**src/rtl/addr_bus_arbiter_pkg.sv**
```systemverilog
// Shared types and defaults for the two-requester address bus arbiter.
// Imported by the interface, the round-robin picker and the arbiter top.
package addr_bus_pkg;

    localparam int ADDR_W_DEF = 3;
    localparam int DATA_W_DEF = 4;
    localparam int HOLD_W     = 4;

    localparam logic [2:0] EN0_ADDR_DEF = 3'b001;
    localparam logic [2:0] EN1_ADDR_DEF = 3'b010;

    typedef enum logic [1:0] {
        IDLE = 2'd0,
        BUSY = 2'd1,
        DONE = 2'd2
    } state_t;

    typedef enum logic {
        OWN0 = 1'b0,
        OWN1 = 1'b1
    } owner_t;

    // The hold counter counts down to zero, so it is loaded with one less than the window.
    function automatic logic [HOLD_W-1:0] hold_load(input int hold);
        return HOLD_W'(hold - 1);
    endfunction

endpackage

```
**src/rtl/addr_bus_arbiter_if.sv**
```systemverilog
// Requester-side and shared-bus signals of the address bus arbiter.
// master: arbiter side; slave: requesters plus the enable demux consumer.
interface addr_bus_arbiter_if
    import addr_bus_pkg::*;
#(
    parameter int ADDR_W = ADDR_W_DEF,
    parameter int DATA_W = DATA_W_DEF
);

    logic              req0;
    logic [ADDR_W-1:0] addr0;
    logic [DATA_W-1:0] wdata0;
    logic              we0;
    logic              req1;
    logic [ADDR_W-1:0] addr1;
    logic [DATA_W-1:0] wdata1;
    logic              we1;

    logic              gnt0;
    logic              gnt1;
    logic              ack0;
    logic              ack1;
    logic [ADDR_W-1:0] ADDR;
    logic [DATA_W-1:0] WDATA;
    logic              WE;
    logic              enable0;
    logic              enable1;

    modport master (
        input  req0, addr0, wdata0, we0,
        input  req1, addr1, wdata1, we1,
        output gnt0, gnt1, ack0, ack1,
        output ADDR, WDATA, WE, enable0, enable1
    );

    modport slave (
        output req0, addr0, wdata0, we0,
        output req1, addr1, wdata1, we1,
        input  gnt0, gnt1, ack0, ack1,
        input  ADDR, WDATA, WE, enable0, enable1
    );

endinterface

```
**src/rtl/addr_bus_arbiter_rr_arb2.sv**
```systemverilog
// Combinational two-way round-robin picker.
// A lone requester always wins; under contention the one that did not go last wins.
module rr_arb2
    import addr_bus_pkg::*;
(
    input  logic   req0,
    input  logic   req1,
    input  owner_t last_owner,
    output logic   valid,
    output owner_t owner
);

    always_comb begin
        valid = req0 | req1;
        owner = OWN0;
        if (req0 && req1) begin
            owner = (last_owner == OWN0) ? OWN1 : OWN0;
        end else if (req1) begin
            owner = OWN1;
        end
    end

endmodule

```
**src/rtl/addr_bus_arbiter.sv**
```systemverilog
// Round-robin arbiter/sequencer for the shared address bus feeding the enable demux.
// state | meaning
// IDLE  | bus cleared, pick an owner from pending requests
// BUSY  | owner's access latched and held for HOLD_CYCLES cycles
// DONE  | bus cleared, one-cycle ack to the owner, round-robin pointer updated
module addr_bus_arbiter
    import addr_bus_pkg::*;
#(
    parameter int                ADDR_W      = ADDR_W_DEF,
    parameter int                DATA_W      = DATA_W_DEF,
    parameter int                HOLD_CYCLES = 2,
    parameter logic [ADDR_W-1:0] EN0_ADDR    = ADDR_W'(EN0_ADDR_DEF),
    parameter logic [ADDR_W-1:0] EN1_ADDR    = ADDR_W'(EN1_ADDR_DEF)
) (
    input  logic                CLK,
    input  logic                RESET,
    addr_bus_arbiter_if.master  bus
);

    localparam logic [HOLD_W-1:0] HOLD_LOAD = hold_load(HOLD_CYCLES);

    state_t            state_q, state_d;
    logic [HOLD_W-1:0] cnt_q, cnt_d;
    owner_t            last_q, last_d;
    owner_t            owner_q, owner_d;
    logic [ADDR_W-1:0] addr_q, addr_d;
    logic [DATA_W-1:0] wdata_q, wdata_d;
    logic              we_q, we_d;
    logic              gnt0_q, gnt0_d;
    logic              gnt1_q, gnt1_d;
    logic              ack0_q, ack0_d;
    logic              ack1_q, ack1_d;
    logic              en0_q, en0_d;
    logic              en1_q, en1_d;

    logic              pick_valid;
    owner_t            pick_owner;
    logic [ADDR_W-1:0] sel_addr;
    logic [DATA_W-1:0] sel_wdata;
    logic              sel_we;

    rr_arb2 u_rr_arb2 (
        .req0       (bus.req0),
        .req1       (bus.req1),
        .last_owner (last_q),
        .valid      (pick_valid),
        .owner      (pick_owner)
    );

    always_comb begin
        sel_addr  = bus.addr0;
        sel_wdata = bus.wdata0;
        sel_we    = bus.we0;
        if (pick_owner == OWN1) begin
            sel_addr  = bus.addr1;
            sel_wdata = bus.wdata1;
            sel_we    = bus.we1;
        end
    end

    always_ff @(posedge CLK) begin
        if (RESET) begin
            state_q <= IDLE;
            cnt_q   <= '0;
            last_q  <= OWN1;
            owner_q <= OWN0;
            addr_q  <= '0;
            wdata_q <= '0;
            we_q    <= 1'b0;
            gnt0_q  <= 1'b0;
            gnt1_q  <= 1'b0;
            ack0_q  <= 1'b0;
            ack1_q  <= 1'b0;
            en0_q   <= 1'b0;
            en1_q   <= 1'b0;
        end else begin
            state_q <= state_d;
            cnt_q   <= cnt_d;
            last_q  <= last_d;
            owner_q <= owner_d;
            addr_q  <= addr_d;
            wdata_q <= wdata_d;
            we_q    <= we_d;
            gnt0_q  <= gnt0_d;
            gnt1_q  <= gnt1_d;
            ack0_q  <= ack0_d;
            ack1_q  <= ack1_d;
            en0_q   <= en0_d;
            en1_q   <= en1_d;
        end
    end

    always_comb begin
        state_d = state_q;
        cnt_d   = cnt_q;
        last_d  = last_q;
        owner_d = owner_q;
        addr_d  = addr_q;
        wdata_d = wdata_q;
        we_d    = we_q;
        gnt0_d  = gnt0_q;
        gnt1_d  = gnt1_q;
        ack0_d  = 1'b0;
        ack1_d  = 1'b0;
        en0_d   = en0_q;
        en1_d   = en1_q;

        case (state_q)
            IDLE: begin
                addr_d  = '0;
                wdata_d = '0;
                we_d    = 1'b0;
                gnt0_d  = 1'b0;
                gnt1_d  = 1'b0;
                en0_d   = 1'b0;
                en1_d   = 1'b0;
                if (pick_valid) begin
                    owner_d = pick_owner;
                    addr_d  = sel_addr;
                    wdata_d = sel_wdata;
                    we_d    = sel_we;
                    gnt0_d  = (pick_owner == OWN0);
                    gnt1_d  = (pick_owner == OWN1);
                    // Enables are registered alongside ADDR so the demux never sees a decode glitch.
                    en0_d   = (sel_addr == EN0_ADDR);
                    en1_d   = (sel_addr == EN1_ADDR);
                    cnt_d   = HOLD_LOAD;
                    state_d = BUSY;
                end
            end

            BUSY: begin
                if (cnt_q == '0) begin
                    addr_d  = '0;
                    wdata_d = '0;
                    we_d    = 1'b0;
                    gnt0_d  = 1'b0;
                    gnt1_d  = 1'b0;
                    en0_d   = 1'b0;
                    en1_d   = 1'b0;
                    ack0_d  = (owner_q == OWN0);
                    ack1_d  = (owner_q == OWN1);
                    state_d = DONE;
                end else begin
                    cnt_d = cnt_q - 1'b1;
                end
            end

            DONE: begin
                last_d  = owner_q;
                state_d = IDLE;
            end

            default: begin
                addr_d  = '0;
                wdata_d = '0;
                we_d    = 1'b0;
                gnt0_d  = 1'b0;
                gnt1_d  = 1'b0;
                en0_d   = 1'b0;
                en1_d   = 1'b0;
                state_d = IDLE;
            end
        endcase
    end

    assign bus.gnt0    = gnt0_q;
    assign bus.gnt1    = gnt1_q;
    assign bus.ack0    = ack0_q;
    assign bus.ack1    = ack1_q;
    assign bus.ADDR    = addr_q;
    assign bus.WDATA   = wdata_q;
    assign bus.WE      = we_q;
    assign bus.enable0 = en0_q;
    assign bus.enable1 = en1_q;

    a_gnt_onehot: assert property (@(posedge CLK) disable iff (RESET) !(gnt0_q && gnt1_q));
    a_ack_onehot: assert property (@(posedge CLK) disable iff (RESET) !(ack0_q && ack1_q));
    a_en_onehot:  assert property (@(posedge CLK) disable iff (RESET) !(en0_q && en1_q));

endmodule

```
**src/flat_wrapper.sv**
```systemverilog
// flat-port wrapper written by rule: the top's interface ports become plain ports
module addr_bus_arbiter_flat import addr_bus_pkg::*;
#(
    parameter int                ADDR_W      = ADDR_W_DEF,
    parameter int                DATA_W      = DATA_W_DEF,
    parameter int                HOLD_CYCLES = 2,
    parameter logic [ADDR_W-1:0] EN0_ADDR    = ADDR_W'(EN0_ADDR_DEF),
    parameter logic [ADDR_W-1:0] EN1_ADDR    = ADDR_W'(EN1_ADDR_DEF)
)
  (CLK, RESET, bus_req0, bus_addr0, bus_wdata0, bus_we0, bus_req1, bus_addr1, bus_wdata1, bus_we1, bus_gnt0, bus_gnt1, bus_ack0, bus_ack1, bus_ADDR, bus_WDATA, bus_WE, bus_enable0, bus_enable1);
  addr_bus_arbiter_if #(.ADDR_W(ADDR_W), .DATA_W(DATA_W)) bus_i ();
  input  logic CLK;
  input  logic RESET;
  input wire logic [$bits(bus_i.req0)-1:0] bus_req0;
  input wire logic [$bits(bus_i.addr0)-1:0] bus_addr0;
  input wire logic [$bits(bus_i.wdata0)-1:0] bus_wdata0;
  input wire logic [$bits(bus_i.we0)-1:0] bus_we0;
  input wire logic [$bits(bus_i.req1)-1:0] bus_req1;
  input wire logic [$bits(bus_i.addr1)-1:0] bus_addr1;
  input wire logic [$bits(bus_i.wdata1)-1:0] bus_wdata1;
  input wire logic [$bits(bus_i.we1)-1:0] bus_we1;
  output wire logic [$bits(bus_i.gnt0)-1:0] bus_gnt0;
  output wire logic [$bits(bus_i.gnt1)-1:0] bus_gnt1;
  output wire logic [$bits(bus_i.ack0)-1:0] bus_ack0;
  output wire logic [$bits(bus_i.ack1)-1:0] bus_ack1;
  output wire logic [$bits(bus_i.ADDR)-1:0] bus_ADDR;
  output wire logic [$bits(bus_i.WDATA)-1:0] bus_WDATA;
  output wire logic [$bits(bus_i.WE)-1:0] bus_WE;
  output wire logic [$bits(bus_i.enable0)-1:0] bus_enable0;
  output wire logic [$bits(bus_i.enable1)-1:0] bus_enable1;
  assign bus_i.req0 = bus_req0;
  assign bus_i.addr0 = bus_addr0;
  assign bus_i.wdata0 = bus_wdata0;
  assign bus_i.we0 = bus_we0;
  assign bus_i.req1 = bus_req1;
  assign bus_i.addr1 = bus_addr1;
  assign bus_i.wdata1 = bus_wdata1;
  assign bus_i.we1 = bus_we1;
  assign bus_gnt0 = bus_i.gnt0;
  assign bus_gnt1 = bus_i.gnt1;
  assign bus_ack0 = bus_i.ack0;
  assign bus_ack1 = bus_i.ack1;
  assign bus_ADDR = bus_i.ADDR;
  assign bus_WDATA = bus_i.WDATA;
  assign bus_WE = bus_i.WE;
  assign bus_enable0 = bus_i.enable0;
  assign bus_enable1 = bus_i.enable1;
  addr_bus_arbiter #(.ADDR_W(ADDR_W), .DATA_W(DATA_W), .HOLD_CYCLES(HOLD_CYCLES), .EN0_ADDR(EN0_ADDR), .EN1_ADDR(EN1_ADDR)) u_core (.CLK(CLK), .RESET(RESET), .bus(bus_i));
endmodule
```
**config.mk**
```make
export PLATFORM = ihp-sg13g2
export DESIGN_NAME = addr_bus_arbiter_flat
export DESIGN_NICKNAME = d
export VERILOG_FILES = /design/src/rtl/addr_bus_arbiter_pkg.sv /design/src/rtl/addr_bus_arbiter_if.sv /design/src/rtl/addr_bus_arbiter_rr_arb2.sv /design/src/rtl/addr_bus_arbiter.sv /design/src/flat_wrapper.sv
export SDC_FILE = /design/constraint.sdc
export NUM_CORES = 1
export LEC_CHECK = 0
export ABC_AREA = 1
export BUFFER_PORTS_ARGS = -buffer_cell sg13g2_buf_4
export CAP_MARGIN = 30
export CORE_AREA = 20 20 83 86
export DETAILED_ROUTE_END_ITERATION = 6
export DIE_AREA = 0 0 103 106
export PLACE_DENSITY_LB_ADDON = 0.05
export RECOVER_POWER = 25
export SETUP_SLACK_MARGIN = 0.4
export SLEW_MARGIN = 30
export SYNTH_ARGS = -nofsm -noshare
export SYNTH_HDL_FRONTEND = slang
export SYNTH_SLANG_ARGS = --single-unit
export TNS_END_PERCENT = 5
```
**constraint.sdc**
```tcl
create_clock -name CLK -period 2.9 [get_ports CLK]
set_clock_uncertainty 0.05 [all_clocks]
set_input_delay 0.145 -clock CLK [delete_from_list [all_inputs] [get_ports CLK]]
set_output_delay 0.145 -clock CLK [all_outputs]
set_load 0.02 [all_outputs]
```
==> results.cfg, run 1 <==
[critical_path]
setup.worst_path.class = flip-flop to flip-flop
end_kind = flip-flop
crit_path_frequent_cell = nand2_1
cp_max_fo = 7
path_delay_family = simple AND/OR/NAND/NOR gates
cpMaxStageDelayCell = dfrbpq_1
worstPathRequired_ps = 2920
arrival_ps = 1200
cp_cell_sequence = nand2_2 > nand2_1 > buf_1 > nand2_1 > nand2_1 > nor2_1 > nand2_1 > a21oi_1
crit_buf_inv = 1
start_kind = flip-flop
critPathMaxStageDelay_ps = 200

[detailed_routing]
post_drt_via_cell_ratio = 5.23
dr_wl_metal4_um = 129
routed-wl-metal3_um = 1780
wire_per_inst_um = 20.6
drt_iter0_markers = 39
routed_wl_um = 4100
vias = 1040
drcViolationCount = 0
wl_metal2_um = 2180
antenna_left = 0
dr.pass1.iters = 4

[cts]
cts_made_buffers = 5
clk_path_buf_depth = 2
cts_tree = done
clkSinkCount = 22
clk_latency_ps = 200
ctsHoldBuffers = 0
cts_resized = 0
root_buffer = buf_2
cts_setup_buffers = 0
cts.reportedPaths.clkPinSlew_ps = 70
cts_htree_levels = 2

[pwr]
leakagePower_nw = 83.2
peakVddDrop_uv = 2000
internal_power_mw = 0.523
power_switching_mw = 0.146
switching_share_pct = 21.8
power_density_mw_per_mm2 = 251
clkPwrFrac_pct = 15.3
comb_power_share_pct = 17.4
seqPwrFrac_pct = 67.3
p_total_mw = 0.668

[floorplan]
ios = 34
initial_core_util_pct = 54.7
die_y_um = 106
die_w_um = 103
die_area_mm2 = 0.0109
placementRows = 16
nWellTaps = 0
coreArea_mm2 = 0.00377

[yosys]
ys.warnings.count = 1
ys_seq_area_share_pct = 52.2
synth_comb_area_leader = simple AND/OR/NAND/NOR gates
syn_area_mm2 = 0.00206
synth.avg_cell_area_um2 = 14.9
yosysTopAreaCell = dfrbpq_1
yosys.area.top_type_share_pct = 52.2
synthTopCellsByArea = dfrbpq_1 (52%), nand2_1 (11%), a21oi_1 (7.9%)
muxShareOfSynthArea_pct = 0
synth.ff_latch_count = 22
synth_xor_area_share_pct = 0.704
synth_cells = 138
synth-compound-area-share_pct = 10.6
synth_cell_types = 21
synth-simple-area-share_pct = 29.9

[grt]
grt_max_degree = 9
grt_antenna_before_repair = 0
grt.busiest_layer = Metal2
use_metal2_pct = 14.7
grt_pass1_vias = 1053
grt_first_pass_wirelength_um = 6490
grt_use_metal3_pct = 8.46
grt_overflow_total = 0
grt_util_metal4_pct = 0
grt_usage_pct = 5.55

[timing]
hold_slack_ps = 46.7
fin_ws_ps = 1720
setup_viol_count_final = 0
slew_viol_final = 0
maxSlewHeadroom_pct = 90.8
tightest_slew_ps = 230
rsz0062_at_grt = false
fmax_ghz = 0.847
drv_fanout = 0
fin_crit_sh_pct = 40.7
hold_viol = 0
setup-tns-final_ps = 0
period_minus_slack_ps = 1180

[finish]
drive_gt1_share_pct = 18.1
area_growth_pct = 28.9
num_antenna_cells = 0
fin_nets = 219

[status]
status = finished clean

[run]
maxCapViolCount = 0

[placement]
dpl.hpwl_um = 3340
port_buffers = 33
gp_congestion = 0.548
pre_cts_slack_ps = 1710

[min_path]
hold_path.class = input pin to flip-flop
[worst reg2reg max path: cells and delay by family (launching register included)]
family                 cells  stage delay, ps
flip-flops                 1             200
AO/OA/AOI/OAI              1              70
buffers and inverters      1             170
AND/OR/NAND/NOR            6             560
[final timing paths]
check | start | to | slack (ps) | cells after the start
min reg2reg | u_core.owner_q | u_core.bus.ack0 | 240 | 1
max reg2reg | u_core.last_q | u_core.bus.enable1 | 1720 | 8
max | u_core.last_q | u_core.bus.enable1 | 1720 | 8
min | RESET | u_core.state_q[0] | 50 | 2
[Yosys cell counts, drive strengths merged]
| master | count |
|---|---|
| xnor2 | 1 |
| nor3 | 1 |
| nor2b | 2 |
| dfrbpq | 22 |
| o21ai | 3 |
| nand2 | 34 |
| nand3 | 15 |
| nand2b | 12 |
| nor2 | 9 |
| tiehi | 1 |
| and2 | 1 |
| inv | 12 |
| buf | 5 |
| a21oi | 20 |
[registers in the layout (all words and copies together), names as in the netlist]
register,cells
u_core.bus.WDATA,4
u_core.last_q,1
u_core.bus.enable1,1
u_core.cnt_q,4
u_core.state_q,2
u_core.bus.ADDR,3
u_core.bus.gnt1,1
u_core.bus.WE,1
u_core.bus.ack0,1
u_core.bus.enable0,1
u_core.bus.gnt0,1
u_core.owner_q,1
u_core.bus.ack1,1
[power by group through the flow]
| stage | registers [mW] | clock network (mW) | logic [mW] |
|---|---|---|---|
| after CTS | 0.450 | 0.104 | 0.123 |
| after floorplan | 0.464 | 0 | 0.0686 |
| after global routing | 0.451 | 0.118 | 0.129 |
| after global placement | 0.458 | 0 | 0.118 |
| final | 0.450 | 0.102 | 0.116 |
| after detailed placement | 0.458 | 0 | 0.121 |
[per-layer routing]
| layer | vias to the layer above | share of wire (%) |
|---|---|---|
| Metal5 | - | 0 |
| Metal4 | 0 | 3.2 |
| Metal3 | 30 | 44 |
| Metal2 | 453 | 53 |
| Metal1 | 557 | - |
[layout make-up]
cell class | instances | area, um2
Multi-Input combinational cell | 98 | 851
Sequential cell | 22 | 1080
Timing Repair Buffer | 38 | 450
Fill cell | 197 | 1110
Tie cell | 22 | 160
Clock buffer | 5 | 45.4
Inverter | 12 | 65.3
Clock inverter | 2 | 10.9
[kinds of logic (layout without fill, tap and decap cells)]
kind of cell    count (synthesis)  in the layout
buf+inv                        17             57
compound gates                 23             23
flops                          22             22
simple gates                   74             74
other cells                     1             22
xor+xnor                        1              1
[stage by stage]
stage          area [um2]  cells  util [%]
6_report             2660    199      70.5
5_1_grt              2660    199      70.5
4_1_cts              2730    199      72.2
3_5_place_dp         2670    192      70.7
3_3_place_gp         2670    192      70.7
2_1_floorplan        2220    159         -
[layout by cell type, fill, tap and decap left out]
cell type / n
nand2_1: 32
buf_4: 24
dfrbpq_1: 22
tiehi: 22
a21oi_1: 18
nand3_1: 15
inv_1: 14
buf_1: 14
nand2b_1: 11
nor2_1: 8
buf_2: 5
o21ai_1: 3
nand2_2: 2
nor2b_1: 2
a21oi_2: 2
nor2_2: 1
nand2b_2: 1
nor3_2: 1
and2_1: 1
xnor2_1: 1
Power figures use the tool's default switching activity.
==> run 2: changes to the inputs <==
--- a/config.mk
+++ b/config.mk
@@ -8,9 +8,9 @@
 export ABC_AREA = 1
 export BUFFER_PORTS_ARGS = -buffer_cell sg13g2_buf_4
 export CAP_MARGIN = 30
-export CORE_AREA = 20 20 83 86
+export CORE_AREA = 20 20 84 87
 export DETAILED_ROUTE_END_ITERATION = 6
-export DIE_AREA = 0 0 103 106
+export DIE_AREA = 0 0 104 107
 export PLACE_DENSITY_LB_ADDON = 0.05
 export RECOVER_POWER = 25
 export SETUP_SLACK_MARGIN = 0.4
==> constraint.sdc (replaced) <==
create_clock -name CLK -period 1.1 [get_ports CLK]
set_clock_uncertainty 0.05 [all_clocks]
set_input_delay 0.055 -clock CLK [delete_from_list [all_inputs] [get_ports CLK]]
set_output_delay 0.055 -clock CLK [all_outputs]
set_load 0.02 [all_outputs]
==> results.cfg, run 2 (synthesis results as in run 1) <==
[detailed_routing]
wire_per_inst_um = 20.9
post_drt_via_cell_ratio = 5.15
dr.pass1.iters = 4
drt_iter0_markers = 55
routed-wl-metal3_um = 1740
drcViolationCount = 0
vias = 1103
dr_wl_metal4_um = 141
routed_wl_um = 4470
wl_metal2_um = 2580
antenna_left = 0

[grt]
grt_antenna_before_repair = 0
grt_overflow_total = 0
grt_pass1_vias = 1132
grt_max_degree = 9
grt_usage_pct = 6.03
grt_first_pass_wirelength_um = 7140

[status]
status = finished clean

[finish]
final_cell_mix = buf_4 (25), tiehi (22), nand2_1 (21)
fin_area_mm2 = 0.00291
drive_gt1_share_pct = 33.6
n_fill_cell = 186
fin_nets = 234
layout_commonest_cell = buf_4
area_growth_pct = 41.2
num_antenna_cells = 0

[floorplan]
placementRows = 17
die_w_um = 104
coreArea_mm2 = 0.00410
nWellTaps = 0
initial_core_util_pct = 50.3
ios = 34
die_area_mm2 = 0.0111
die_y_um = 107

[cts]
clk_path_buf_depth = 2
cts_made_buffers = 5
cts_tree = done
cts.reportedPaths.clkPinSlew_ps = 70
cts_htree_levels = 2
clk_latency_ps = 200
clkSinkCount = 22
root_buffer = buf_2

[placement]
port_buffers = 33
place_area_mm2 = 0.00270
dpl.hpwl_um = 3210
gp_congestion = 0.530

[critical_path]
worstPathRequired_ps = 1130
start_kind = flip-flop
setup.worst_path.class = flip-flop to flip-flop
arrival_ps = 930
path_delay_family = simple AND/OR/NAND/NOR gates
end_kind = flip-flop
cp_cell_sequence = nand2_2 > nand2_2 > nand2_2 > nand2_2 > nor2_1 > nand2_2 > a21oi_2
cp_max_fo = 7
crit_path_frequent_cell = nand2_2
crit_buf_inv = 0
cpMaxStageDelayCell = dfrbpq_2
critPathMaxStageDelay_ps = 200

[timing]
rsz0062_at_grt = true
hold_slack_ps = 11.7
setup_viol_count_final = 0
setup-tns-final_ps = 0
fin_crit_sh_pct = 81.8
drv_fanout = 0
slew_viol_final = 0
maxSlewHeadroom_pct = 93.1
hold_viol = 0
tightest_slew_ps = 172
fmax_ghz = 1.11
period_minus_slack_ps = 899

[min_path]
hold_path.class = input pin to flip-flop

[pwr]
power_density_mw_per_mm2 = 639
peakVddDrop_uv = 3410
leakagePower_nw = 95.7

[run]
maxCapViolCount = 0
run 2: changes by cell type in the layout (fill, tap and decap cells not counted), moves of 6 or more:
cell	previous run	this run
nand2_1	32	21
dfrbpq_1	22	16
buf_2	5	12
nand2_2	2	13
dfrbpq_2	0	6
run 2: layout make-up:
| type | count | area (um2) | area share [%] |
|---|---|---|---|
| repair buffers | 53 | 621 | 21.3 |
| clock buffers | 5 | 45.4 | 1.56 |
| clock inverters | 2 | 10.9 | 0.374 |
| flip-flops and latches | 22 | 1090 | 37.4 |
| tie cells | 22 | 160 | 5.48 |
| inverters | 12 | 74.4 | 2.55 |
| multi-input cells | 98 | 914 | 31.4 |
run 2: stage by stage:
stage	total power [mW]	std cells	utilization, %	worst slack, ps
2_1_floorplan	1.41	159	-	188
3_3_place_gp	1.53	195	65.9	83.7
3_5_place_dp	1.54	195	65.9	82.1
4_1_cts	1.87	213	72.0	222
5_1_grt	1.93	214	71.0	145
6_report	1.86	214	71.0	201
run 2: timing repair:
| item | in CTS | in global routing |
|---|---|---|
| setup endpoints to repair | 21 | 22 |
| hold endpoints to repair | 3 | 0 |
| gates resized for setup | 28 | 6 |
| setup buffers | 10 | 1 |
| hold buffers | 1 | 0 |
| pin swaps | 7 | 7 |
run 2: where the power goes:
group | internal [mW] | total [mW] | switching, mW
logic | 0.182 | 0.398 | 0.216
clock network | 0.0966 | 0.272 | 0.175
registers | 1.16 | 1.19 | 0.0285
total | 1.44 | 1.86 | 0.420
run 2: routing by layer:
| layer | share of wire, % | global-route usage, % |
|---|---|---|
| Metal3 | 39 | 8.33 |
| Metal4 | 3.2 | 0 |
| Metal2 | 58 | 17.2 |
| Metal5 | 0.067 | 0 |
run 2: path summary, 6_finish.rpt:
check                   from                 end  slack (ps)  depth (start not counted)
min reg2reg  u_core.cnt_q[3]     u_core.cnt_q[3]         250                          2
max reg2reg    u_core.last_q  u_core.bus.enable1         200                          7
max            u_core.last_q  u_core.bus.enable1         200                          7
min                    RESET     u_core.cnt_q[3]          10                          3
run 2: worst min-delay path, delay by kind of cell:
kind	cells	cell delay, ps
AO/OA/AOI/OAI	1	30
buffers and inverters	1	70
AND/OR/NAND/NOR	1	70
